`config.mk`:
```
export PLATFORM = asap7
export DESIGN_NAME = ccd_wb_master
export DESIGN_NICKNAME = d
export VERILOG_FILES = /design/src/rtl/ccd_wb_master.sv
export SDC_FILE = /design/constraint.sdc
export NUM_CORES = 1
export LEC_CHECK = 0
export BUFFER_PORTS_ARGS = -buffer_cell BUFx2_ASAP7_75t_R
export CAP_MARGIN = 10
export CORE_MARGIN = 1
export CORE_UTILIZATION = 25
export CORNER = TC
export CTS_CLUSTER_DIAMETER = 15
export DETAILED_ROUTE_END_ITERATION = 12
export GPL_TIMING_DRIVEN = 0
export HOLD_SLACK_MARGIN = 6.0
export PLACE_DENSITY_LB_ADDON = 0.05
export SYNTH_ARGS = -nofsm -noshare
export SYNTH_HDL_FRONTEND = slang
export SYNTH_SLANG_ARGS = --single-unit
```
`constraint.sdc`:
```
# times in ps, capacitances in fF
create_clock -name i_wb_clk -period 220 [get_ports i_wb_clk]
set_clock_uncertainty 20 [all_clocks]
set_input_delay 11 -clock i_wb_clk [delete_from_list [all_inputs] [get_ports i_wb_clk]]
set_output_delay 11 -clock i_wb_clk [all_outputs]
set_load 5 [all_outputs]
```
`src/rtl/ccd_wb_master.sv`:
```
// Single-outstanding Wishbone classic master for the CCD register window.
// Optional bus timeout is enabled by defining CCD_WB_TIMEOUT_EN.
module ccd_wb_master #(
  parameter int unsigned TIMEOUT_CYCLES = 16,
  parameter logic [31:0] ADDR_BASE      = 32'h3000_0000
) (
  input  logic        i_wb_clk,
  input  logic        i_wb_rst_n,
  input  logic        i_cmd_valid,
  output logic        o_cmd_ready,
  input  logic        i_cmd_we,
  input  logic [31:0] i_cmd_addr,
  input  logic [31:0] i_cmd_data,
  output logic        o_rsp_valid,
  input  logic        i_rsp_ready,
  output logic [31:0] o_rsp_data,
  output logic        o_rsp_err,
  output logic        o_busy,
  output logic        o_wb_cyc,
  output logic        o_wb_stb,
  output logic        o_wb_we,
  output logic [31:0] o_wb_addr,
  output logic [31:0] o_wb_data,
  input  logic        i_wb_ack,
  input  logic [31:0] i_wb_data
);

  typedef enum logic [1:0] {
    ST_IDLE = 2'd0,
    ST_BUS  = 2'd1,
    ST_RESP = 2'd2
  } state_t;

  state_t      state_q, state_d;
  logic        cmd_ready_q, cmd_ready_d;
  logic        busy_q, busy_d;
  logic        wb_cyc_q, wb_cyc_d;
  logic        wb_stb_q, wb_stb_d;
  logic        wb_we_q, wb_we_d;
  logic [31:0] wb_addr_q, wb_addr_d;
  logic [31:0] wb_data_q, wb_data_d;
  logic        rsp_valid_q, rsp_valid_d;
  logic [31:0] rsp_data_q, rsp_data_d;

`ifdef CCD_WB_TIMEOUT_EN
  localparam logic [7:0] TIMEOUT_LIM = 8'(TIMEOUT_CYCLES);

  logic       rsp_err_q, rsp_err_d;
  logic [7:0] cnt_q, cnt_d;
  logic [7:0] cnt_inc;
  logic       timeout;

  // The cycle that would bring the count up to the limit is the last BUS cycle.
  assign cnt_inc = cnt_q + 8'd1;
  assign timeout = (cnt_inc == TIMEOUT_LIM);
`else
  localparam logic [7:0] unused_timeout_lim = 8'(TIMEOUT_CYCLES);
`endif

  always_comb begin
    state_d     = state_q;
    wb_cyc_d    = wb_cyc_q;
    wb_stb_d    = wb_stb_q;
    wb_we_d     = wb_we_q;
    wb_addr_d   = wb_addr_q;
    wb_data_d   = wb_data_q;
    rsp_valid_d = rsp_valid_q;
    rsp_data_d  = rsp_data_q;
`ifdef CCD_WB_TIMEOUT_EN
    rsp_err_d   = rsp_err_q;
    cnt_d       = cnt_q;
`endif

    case (state_q)
      ST_IDLE: begin
        if (i_cmd_valid && cmd_ready_q) begin
          state_d   = ST_BUS;
          wb_cyc_d  = 1'b1;
          wb_stb_d  = 1'b1;
          wb_we_d   = i_cmd_we;
          wb_addr_d = i_cmd_addr | ADDR_BASE;
          wb_data_d = i_cmd_data;
`ifdef CCD_WB_TIMEOUT_EN
          cnt_d     = 8'd0;
`endif
        end
      end

      ST_BUS: begin
        if (i_wb_ack) begin
          state_d     = ST_RESP;
          wb_cyc_d    = 1'b0;
          wb_stb_d    = 1'b0;
          rsp_valid_d = 1'b1;
          rsp_data_d  = wb_we_q ? 32'd0 : i_wb_data;
`ifdef CCD_WB_TIMEOUT_EN
          rsp_err_d   = 1'b0;
        end else if (timeout) begin
          state_d     = ST_RESP;
          wb_cyc_d    = 1'b0;
          wb_stb_d    = 1'b0;
          rsp_valid_d = 1'b1;
          rsp_data_d  = 32'd0;
          rsp_err_d   = 1'b1;
          cnt_d       = cnt_inc;
        end else begin
          cnt_d       = cnt_inc;
`endif
        end
      end

      ST_RESP: begin
        if (i_rsp_ready) begin
          state_d     = ST_IDLE;
          rsp_valid_d = 1'b0;
        end
      end

      default: begin
        state_d     = ST_IDLE;
        wb_cyc_d    = 1'b0;
        wb_stb_d    = 1'b0;
        rsp_valid_d = 1'b0;
      end
    endcase

    // Ready only once the FSM is settled in IDLE, so a response handshake never overlaps acceptance.
    cmd_ready_d = (state_d == ST_IDLE);
    busy_d      = (state_d != ST_IDLE);
  end

  always_ff @(posedge i_wb_clk or negedge i_wb_rst_n) begin
    if (!i_wb_rst_n) begin
      state_q     <= ST_IDLE;
      cmd_ready_q <= 1'b0;
      busy_q      <= 1'b0;
      wb_cyc_q    <= 1'b0;
      wb_stb_q    <= 1'b0;
      wb_we_q     <= 1'b0;
      wb_addr_q   <= 32'd0;
      wb_data_q   <= 32'd0;
      rsp_valid_q <= 1'b0;
      rsp_data_q  <= 32'd0;
    end else begin
      state_q     <= state_d;
      cmd_ready_q <= cmd_ready_d;
      busy_q      <= busy_d;
      wb_cyc_q    <= wb_cyc_d;
      wb_stb_q    <= wb_stb_d;
      wb_we_q     <= wb_we_d;
      wb_addr_q   <= wb_addr_d;
      wb_data_q   <= wb_data_d;
      rsp_valid_q <= rsp_valid_d;
      rsp_data_q  <= rsp_data_d;
    end
  end

`ifdef CCD_WB_TIMEOUT_EN
  always_ff @(posedge i_wb_clk or negedge i_wb_rst_n) begin
    if (!i_wb_rst_n) begin
      rsp_err_q <= 1'b0;
      cnt_q     <= 8'd0;
    end else begin
      rsp_err_q <= rsp_err_d;
      cnt_q     <= cnt_d;
    end
  end

  assign o_rsp_err = rsp_err_q;
`else
  assign o_rsp_err = 1'b0;
`endif

  assign o_cmd_ready = cmd_ready_q;
  assign o_busy      = busy_q;
  assign o_wb_cyc    = wb_cyc_q;
  assign o_wb_stb    = wb_stb_q;
  assign o_wb_we     = wb_we_q;
  assign o_wb_addr   = wb_addr_q;
  assign o_wb_data   = wb_data_q;
  assign o_rsp_valid = rsp_valid_q;
  assign o_rsp_data  = rsp_data_q;

endmodule
```
**Yosys cells after proc, flatten, opt, wreduce, memory -nomap -nowiden**

Index checks and enable logic that the tools add are counted.

- Equality and inequality tests: 5
- Muxes and demuxes: 11
- Bitwise logic cells: 2
- Reductions and logical operators: 8

Operators with widths:

| cell | number |
|---|---|
| $mux 32 | 1 |
| $mux 2 | 3 |
| $ne 2x2->1 const B | 3 |
| $pmux 1 s3 | 2 |
| $pmux 2 s3 | 1 |
| $reduce_and 3->1 | 2 |
| $logic_not 2->1 | 2 |
| $mux 1 | 4 |
| $reduce_and 2->1 | 2 |
| $eq 2x1->1 const B | 1 |
| $eq 2x2->1 const B | 1 |
| $not 1->1 | 2 |
| $reduce_bool 2->1 | 1 |
| $logic_and 1x1->1 | 1 |

- Register bits after elaboration: 103
- Input bits: 102
- Word-level logic and storage cells: 35

**Depth between registers and ports, before layout**

Gate-level depths: netlist of run 1.

- Depth in word-level cells: 4
- Depth in mapped cells: 5

**Least setup slack after synthesis of run 1**

Ideal clock, no wire load.

- Path type: flip-flop to flip-flop
- Start point: reg state_q[0]
- End point: reg wb_addr_q[29], in the netlist o_wb_addr[29]
- Setup time: 25.6 ps
- Arrival: 192.8 ps
- Data required time: 174.4 ps
- Path slack: -18.4 ps
- Cell stages (with the launch flop): 6
- Period minus slack after synthesis: 238.4 ps
- Cell sequence: DFFASRHQNx1 -> INVx4 -> OR4x1 -> BUFx6f -> BUFx12f -> NAND2x1

- Cells in the longest elaborated chain, start to end: 2

RTL lines:

| what | RTL line | source |
|---|---|---|
| start, declared | 34 | `state_t state_q, state_d;` |
| start signal, assigned | 145 | `state_q <= state_d;` |
| $logic_not 2->1 | 74 | `case (state_q)` |
| $reduce_and 2->1 (no source line) | - |  |
| end signal, assigned | 151 | `wb_addr_q <= wb_addr_d;` |
| end, declared | 40 | `logic [31:0] wb_addr_q, wb_addr_d;` |

No other way between the ends.
A chain may end at the register's enable or synchronous reset.

**Worst setup path after layout of run 1**

- Start point: reg state_q[0]
- End point: reg rsp_data_q[2], in the netlist o_rsp_data[2]

- Cells in the longest elaborated chain, start to end: 2

RTL lines:

| what | RTL line | source |
|---|---|---|
| $eq 2x1->1 | 74 |  |
| $reduce_and 2->1 (no source line) | - |  |
| end signal, assigned | 154 | `rsp_data_q <= rsp_data_d;` |
| end, declared | 43 | `logic [31:0] rsp_data_q, rsp_data_d;` |

No other way between the ends.

==> metrics.cfg, run 1 <==
[placed_design]
dp_hpwl_um=1490
place_congestion=0.529
dp_cells=886
io_buffers=201

[logic_synthesis]
synth_cell_types=21
synthTopCellsByCount=INVx1, DFFASRHQNx1, AND4x1
async_flop_share=1.00
synthFlopType=DFFASRHQNx1
synth_seq_area_share=0.566
yosysTopAreaCellShare=0.566
yosysTopAreaCell=DFFASRHQNx1
syn_area_um2=68.3
ys_warn_count=1
ys_seq_elements=102
synthTopCellsByArea=DFFASRHQNx1, AND4x1, AO21x2, INVx1, AND5x1
synth_most_common_cell=INVx1
netlist_instances=462
synth.avg_cell_area_um2=0.148

[worst_setup_path]
cp.arrival_ps=279
crit_fanout=8
critPathKind=flop to flop
cp-start-kind=flop
cp-end-kind=flop
crit_required_ps=251

[timing]
min_period_ps=248
hold_viol_final=0
timing.fmax_mhz=4040
worst_pin_slew_ps=127
rsz0062_at_grt=true
slew_headroom=0.602
setup_slack_ps=-27.6
period_share=1.13
slew_viol_final=0
setup_violations=100

[clocking]
cts_tree=done
clk_latency_ps=68
cts-root-buf=BUFx4
htree_num_levels=3
clock-sinks=102
clk_transition_reported_paths_ps=31
numCtsBuffers=9
clock_path_buffers=2

[global_routing]
use_m2=0.171
busiest_layer=M2
grtUsageTotal=0.0749
grt_max_degree=43
use_m3=0.143
grt_first_pass_wirelength_um=3320
grt_pass1_vias=6518
use_m4=0.0247
globalRouteOverflowTotal=0

[power_and_ir_drop]
power_leakage_uw=0.100
p_total_uw=3620
p_per_area_mw_per_mm2=27600
ir_worst_vdd_uv=9310

[floorplan]
dieHeight_um=18.5
coreArea_um2=267
die_x_um=18.5
ios=205
initial_core_util=0.256
dieArea_um2=343
std_cell_rows=60

[layout]
drive_gt1_frac=0.639
post-route-util=0.492
stdcell_count=1288
area_growth_pct=92.1
diodes=0
fin_nets=1265

[drt]
num_vias=7469
wl_per_cell_um=1.86
dr.pass1.iters=4
drt-initial-drc-count=94
ant_nets=0
via_per_inst=5.80
drc_errors=0
wirelength_um=2390

[worst_hold_path]
hold_path_class=input port to flop

[run_status]
status=complete, but fails checks
violations=setup timing

[job]
maxCapViolations=0

[power breakdown]
part / switching (uW) / internal (uW)
combinational: 1270 / 1030
sequential: 81.6 / 900
clock: 203 / 140
total: 1550 / 2070
[repair_timing]
action	4_1_cts	5_1_grt
pin swaps	2	19
cloned	0	6
setup endpoints to repair	101	107
hold buffers	184	174
hold endpoints to repair	204	100
resized for setup	38	84
setup buffers	16	9
[critical path, stage by stage (launching register included)]
cell	delay (ps)
DFFASRHQNx1	65
BUFx6f	25
INVx5	10
BUFx12f	20
BUFx12f	20
BUFx6f	14
AND5x2	34
AO21x1	18
[path summary, 6_finish.rpt]
path / startpoint / end / slack [ps] / cells after the start
worst min register to register: o_wb_addr[19] / o_wb_addr[19] / 38 / 1
min in group asynchronous: i_wb_rst_n / o_wb_data[31] / 13 / 6
worst min-delay path: i_cmd_addr[18] / o_wb_addr[18] / 7 / 6
max in group asynchronous: i_wb_rst_n / o_wb_addr[19] / 59 / 7
worst max-delay path: state_q[0] / o_rsp_data[2] / -28 / 7
worst max register to register: state_q[0] / o_rsp_data[2] / -28 / 7
[per-stage QoR]
stage / instance area, um^2 / setup WS [ps] / TNS [ps] / hold WS (ps)
2_1_floorplan: 72.8 / -18.4 / -1222 / -30.2
3_3_place_gp: 90.9 / -38.4 / -3316 / 18.5
3_5_place_dp: 91.8 / -38.1 / -2946 / 4.63
4_1_cts: 109 / -26.5 / -2168 / -43.4
5_1_grt: 131 / -33.5 / -2326 / 5.57
6_report: 131 / -27.6 / -1679 / 7.36
[flip-flops by register name (all words and copies together), names as in the netlist]
name         flops
o_rsp_data      32
o_wb_data       32
o_wb_addr       31
state_q          2
o_busy           1
o_cmd_ready      1
o_rsp_valid      1
o_wb_stb         1
o_wb_we          1
[placed cells by master (no fill, tap or decap), drive strengths merged, types with 2 or more instances in the layout]
cell type / Yosys / final
BUF: 46 / 646
INV: 107 / 111
DFFASRHQN: 102 / 102
TIEHI: 1 / 102
AO21: 97 / 97
AND4: 63 / 63
AND5: 32 / 32
AOI21: 3 / 3
NAND2: 2 / 2
AO32: 2 / 2
OR3: 2 / 2
AND2: 1 / 2
[layer usage]
metal  up-vias  routed length, um  share of wire
M6           0                  0              0
M2        4042                958           0.40
M7           -                  0              0
M4         127                185          0.077
M3         431               1130           0.47
M1        2869                  -              -
M5           0                120          0.050
[cell type report]
type / instances / area [um^2]
fillers: 1416 / 136
well taps: 120 / 3.50
clock inverters: 4 / 0.437
plain buffers: 43 / 5.74
tie cells: 103 / 4.51
inverters: 107 / 4.81
clock buffers: 12 / 1.50
flip-flops and latches: 102 / 38.7
repair buffers: 591 / 45.9
multi-input cells: 206 / 26.2
[logic make-up after synthesis]
kind of cell | after synthesis | synth area share
flip-flops | 102 | 0.566
buffers and inverters | 153 | 0.128
AO/OA/AOI/OAI | 103 | 0.147
AND/OR/NAND/NOR | 102 | 0.159
other | 2 | 0.00128
(Power assumes the default switching activity.)
==> run 2, diff against run 1 <==
--- a/config.mk
+++ b/config.mk
@@ -10,6 +10,7 @@
 export CORE_MARGIN = 1
 export CORE_UTILIZATION = 25
 export CORNER = TC
+export CTS_BUF_LIST = BUFx2_ASAP7_75t_R BUFx4_ASAP7_75t_R BUFx8_ASAP7_75t_R
 export CTS_CLUSTER_DIAMETER = 15
 export DETAILED_ROUTE_END_ITERATION = 12
 export GPL_TIMING_DRIVEN = 0
==> constraint.sdc (replaced) <==
# times in ps, capacitances in fF
create_clock -name i_wb_clk -period 244 [get_ports i_wb_clk]
set_clock_uncertainty 20 [all_clocks]
set_input_delay 12.2 -clock i_wb_clk [delete_from_list [all_inputs] [get_ports i_wb_clk]]
set_output_delay 12.2 -clock i_wb_clk [all_outputs]
set_load 5 [all_outputs]
==> metrics.cfg, run 2 (synthesis results as in run 1) <==
[floorplan]
std_cell_rows=60  ; unchanged
die_x_um=18.5  ; unchanged
initial_core_util=0.256  ; unchanged
coreArea_um2=267  ; unchanged
ios=205  ; unchanged
dieArea_um2=343  ; unchanged
dieHeight_um=18.5  ; unchanged

[layout]
fin_nets=1259  ; -0.47%
finish.instance_area_um2=123  ; -6.6%
stdcell_count=1282  ; -0.47%
post-route-util=0.460  ; -0.0322
area_growth_pct=79.5
final_cell_mix=BUFx2, INVx1, DFFASRHQNx1, TIEHIx1, AND4x1
drive_gt1_frac=0.609  ; -0.0294
diodes=0  ; unchanged
final_common_cell=BUFx2

[clocking]
htree_num_levels=3  ; unchanged
clk_latency_ps=66  ; about the same
cts-root-buf=BUFx4
cts_tree=done
clock_path_buffers=2  ; unchanged
clk_transition_reported_paths_ps=30  ; about the same
numCtsBuffers=9  ; unchanged
clock-sinks=102  ; unchanged

[placed_design]
pre_cts_ws_ps=-14.6  ; +23.5 ps
io_buffers=201  ; unchanged
placed_cell_area_um2=91.7  ; -0.14%
dp_hpwl_um=1480  ; -0.99%
place_congestion=0.533  ; +0.72%
dp_cells=886  ; unchanged

[power_and_ir_drop]
power_leakage_uw=0.0922  ; -8.2%
seq_power_share=0.294  ; +0.023
p_total_uw=3010  ; -17%
ir_worst_vdd_uv=8720  ; -6.3%
p_sw_uw=1310  ; -15%
p_per_area_mw_per_mm2=24600  ; -11%
p_comb_frac=0.616  ; -0.018
intPower_uw=1700  ; -18%
p_clk_frac=0.090  ; -0.005
swShare=0.436  ; +0.00715

[drt]
wl_per_cell_um=1.79  ; -3.5%
wirelength_um=2300  ; -3.9%
num_vias=7311  ; -2.1%
via_per_inst=5.70  ; -1.7%
ant_nets=0  ; unchanged
drc_errors=0  ; unchanged
dr.pass1.iters=4  ; unchanged
drt-initial-drc-count=110  ; +17%

[global_routing]
grtUsageTotal=0.0739  ; -0.000983
use_m2=0.170  ; -0.000866
busiest_layer=M2
grt_pass1_vias=6540  ; +0.34%
grt_max_degree=43  ; unchanged
globalRouteOverflowTotal=0  ; unchanged
use_m4=0.0276  ; +0.00296
use_m3=0.138  ; -0.00495
grt_first_pass_wirelength_um=3270  ; -1.7%

[worst_hold_path]
hold_path.startpoint=i_cmd_data[19]
hold_depth=6  ; unchanged
hold_path_class=input port to flop

[worst_setup_path]
cp-end-kind=flop
crit_required_ps=287  ; +36 ps
crit_fanout=10  ; +2
reg2reg_to=o_wb_addr[25]
reg2reg_slack_ps=-2  ; +26 ps
crit_start=o_cmd_ready
crit_end=o_wb_addr[25]
reg2reg_from=o_cmd_ready
reg2reg_depth=5  ; -2
cp-start-kind=flop
cp.arrival_ps=289  ; +10 ps
critPathKind=flop to flop

[timing]
setup_slack_ps=-1.87  ; +25.7 ps
setup_violations=20  ; -80%
min_period_ps=246  ; -1.70 ps
hold_viol_final=0  ; unchanged
period_share=1.01  ; -0.118
slew_viol_final=0  ; unchanged
worst_pin_slew_ps=139  ; +11.9 ps
rsz0062_at_grt=true
slew_headroom=0.565  ; -0.0373
timing.fmax_mhz=4070  ; +0.69%

[run_status]
violations=setup timing
status=complete, but fails checks

[job]
maxCapViolations=0  ; unchanged

==> run 2: per-layer routing <==
layer  wire length (um)  vias to the layer above
M2                  897                     3919
M5                  123                        0
M3                 1070                      413
M7                    0                        -
M1                    -                     2856
M6                    0                        0
M4                  206                      123
==> run 2: worst min-delay path by stage <==
stage                                 to  slack, ps
final                      o_wb_data[19]          9
after global routing      o_rsp_data[20]          6
after detailed placement    o_wb_data[2]          6
after global placement        state_q[1]         20
after CTS                 o_rsp_data[23]        -41
after floorplan                   o_busy        -29
==> run 2: through the flow <==
| step | hold WS [ps] | setup TNS [ps] |
|---|---|---|
| global placement | 20.1 | -759 |
| floorplan | -29.0 | 0 |
| global route | 6.28 | -341 |
| CTS | -41.2 | -4.66 |
| finish | 9.12 | -14.5 |
| detailed placement | 6.32 | -784 |
==> run 2: cell type report <==
class / count / area, um^2
Tie cell: 103 / 4.51
Sequential cell: 102 / 38.7
Tap cell: 120 / 3.50
Clock buffer: 12 / 1.24
Fill cell: 1397 / 144
Clock inverter: 4 / 0.379
Inverter: 107 / 4.77
Timing Repair inverter: 1 / 0.0583
Buffer: 45 / 4.93
Multi-Input combinational cell: 205 / 20.9
Timing Repair Buffer: 583 / 43.7
==> run 2: worst max-delay path: stages, from the launching register on <==
cell,delay (ps)
DFFASRHQNx1,70
BUFx3,25
OR4x1,44
BUFx6f,30
BUFx12f,24
AO21x2,24
==> run 2: power by group through the flow <==
stage / combinational, uW / clock [uW] / sequential, uW
floorplan: 1190 / 0 / 899
global placement: 1620 / 0 / 912
detailed placement: 1630 / 0 / 910
CTS: 1760 / 280 / 886
global route: 1940 / 295 / 896
finish: 1860 / 273 / 885
==> run 2: repair_timing <==
| action | 4_1_cts | 5_1_grt |
|---|---|---|
| cloned | 1 | 2 |
| pin swaps | 0 | 2 |
| setup buffers | 10 | 5 |
| hold endpoints to repair | 204 | 97 |
| setup endpoints to repair | 91 | 93 |
| hold buffers | 184 | 179 |
| gates resized for setup | 15 | 23 |
==> run 3, diff against run 2 <==
==> constraint.sdc (replaced) <==
# times in ps, capacitances in fF
create_clock -name i_wb_clk -period 283 [get_ports i_wb_clk]
set_clock_uncertainty 20 [all_clocks]
set_input_delay 14.15 -clock i_wb_clk [delete_from_list [all_inputs] [get_ports i_wb_clk]]
set_output_delay 14.15 -clock i_wb_clk [all_outputs]
set_load 5 [all_outputs]
==> metrics.cfg, run 3 (synthesis results as in run 1) <==
[clocking]
clock-sinks=102  ; unchanged
clock_path_buffers=2  ; unchanged
numCtsBuffers=9  ; unchanged
cts-root-buf=BUFx4
htree_num_levels=3  ; unchanged
clk_transition_reported_paths_ps=31  ; about the same
clk_latency_ps=67  ; about the same
cts_tree=done

[floorplan]
die_x_um=18.5  ; unchanged
dieArea_um2=343  ; unchanged
coreArea_um2=267  ; unchanged
initial_core_util=0.256  ; unchanged
dieHeight_um=18.5  ; unchanged
std_cell_rows=60  ; unchanged
ios=205  ; unchanged

[drt]
route.m4.wl_um=193  ; -6.3%
num_vias=7233  ; -1.1%
wirelength_um=2230  ; -3.2%
m3_length_um=1050  ; -2.0%
dr.pass1.iters=4  ; unchanged
wl_m2_um=861  ; -4.0%
ant_nets=0  ; unchanged
via_per_inst=5.73  ; +0.50%
drc_errors=0  ; unchanged
wl_per_cell_um=1.76  ; -1.7%
drt-initial-drc-count=138  ; +25%

[worst_setup_path]
crit_required_ps=249  ; -38 ps
reg2reg_from=state_q[1]
cp-start-kind=flop
cp.arrival_ps=234  ; -55 ps
critPathKind=flop to output pin
crit_fanout=10  ; unchanged
cp-end-kind=output pin
crit_start=o_cmd_ready

[global_routing]
use_m3=0.142  ; +0.00416
busiest_layer=M2
grt_first_pass_wirelength_um=3260  ; -0.21%
grt_pass1_vias=6491  ; -0.75%
use_m2=0.166  ; -0.00475
grtUsageTotal=0.0736  ; -0.000288
globalRouteOverflowTotal=0  ; unchanged
use_m4=0.0267  ; -0.000909
grt_max_degree=43  ; unchanged

[timing]
rsz0062_at_grt=false
hold_ws_ps=8.15  ; -0.965 ps
worst_pin_slew_ps=135  ; -4.58 ps
setup_slack_ps=14.7  ; +16.6 ps
timing.fmax_mhz=3730
hold_viol_final=0  ; unchanged
slew_viol_final=0  ; unchanged
min_period_ps=268
period_share=0.948
tns_ps=0  ; +14.5 ps
setup_violations=0  ; -100%
slew_headroom=0.579  ; +0.0143

[power_and_ir_drop]
ir_worst_vdd_uv=7100  ; -19%
p_per_area_mw_per_mm2=21500  ; -13%
power_leakage_uw=0.0915  ; -0.77%
p_total_uw=2570  ; -15%

[layout]
drive_gt1_frac=0.601  ; -0.00859
final_common_cell=BUFx2
fin_nets=1239  ; -1.6%
fill_cells=1457  ; +4.3%
diodes=0  ; unchanged
final_cell_mix=BUFx2, INVx1, DFFASRHQNx1, TIEHIx1, AND4x1
area_growth_pct=75.2

[worst_hold_path]
hold_path.startpoint=i_cmd_data[0]
hold_path_class=input port to flop

[job]
maxCapViolations=0  ; unchanged

[placed_design]
pre_cts_ws_ps=24.4  ; +39.0 ps
dp_hpwl_um=1480  ; unchanged
place_congestion=0.533  ; unchanged
io_buffers=201  ; unchanged

[run_status]
status=finished, final reports clean

-- run 3: cell count changes in the layout (fill, tap and decap cells not counted) --
| cell | before | now |
|---|---|---|
| BUFx3 | 27 | 6 |
| BUFx2 | 586 | 594 |
| BUFx12f | 7 | 1 |
| INVx2 | 3 | 1 |
| BUFx4f | 2 | 1 |
| BUFx6f | 6 | 7 |
| INVx1 | 104 | 105 |
| INVx4 | 2 | 3 |
| INVx5 | 3 | 2 |
| NAND2x1 | 1 | 2 |
| NAND2x2 | 1 | 0 |
-- run 3: metrics by stage --
step	util	area [um^2]	instances
after detailed placement	0.344	91.7	886
after global placement	0.341	90.9	884
after global routing	0.449	120	1262
final	0.449	120	1262
after CTS	0.400	107	1084
after floorplan	-	72.8	563
-- run 3: path summary, 6_finish.rpt --
check | to | slack, ps | cells after the start
max | o_cmd_ready | 15 | 4
max in group asynchronous | o_wb_addr[5] | 115 | 7
max reg2reg | state_q[1] | 15 | 6
min reg2reg | o_wb_addr[29] | 34 | 1
min | o_wb_data[0] | 8 | 6
min in group asynchronous | o_wb_data[2] | 18 | 6
-- run 3: final cells by class --
class / count / area [um^2] / area share
flip-flops and latches: 102 / 38.7 / 0.323
repair buffers: 563 / 41.7 / 0.349
plain buffers: 46 / 4.10 / 0.0342
clock inverters: 4 / 0.379 / 0.00317
multi-input cells: 205 / 20.9 / 0.174
well taps: 120 / 3.50 / 0.0292
inverters: 107 / 4.74 / 0.0396
tie cells: 103 / 4.51 / 0.0376
clock buffers: 12 / 1.24 / 0.0104
-- run 3: timing repair --
item                                   CTS  global route
endpoints found under the hold margin  204            88
resized for setup                        4             2
setup buffers                            1             3
hold buffers                           181           175
setup endpoints to repair                1            17
-- run 3: metal layers --
metal	part of all wire	vias up
M6	0	0
M3	0.47	434
M4	0.087	118
M7	0	-
M1	-	2816
M5	0.053	0
M2	0.39	3865
-- run 3: where the power goes --
part | switching, uW | total [uW] | leakage, uW | internal, uW
combinational | 912 | 1570 | 0.0725 | 660
sequential | 61.9 | 762 | 0.0171 | 700
clock | 152 | 236 | 0.00191 | 84.4
-- run 3: worst max-delay path, cell delays in order (launching register included) --
cell and delay, ps:
DFFASRHQNx1 70, INVx2 17, BUFx6f 24, BUFx4f 26, BUFx3 26
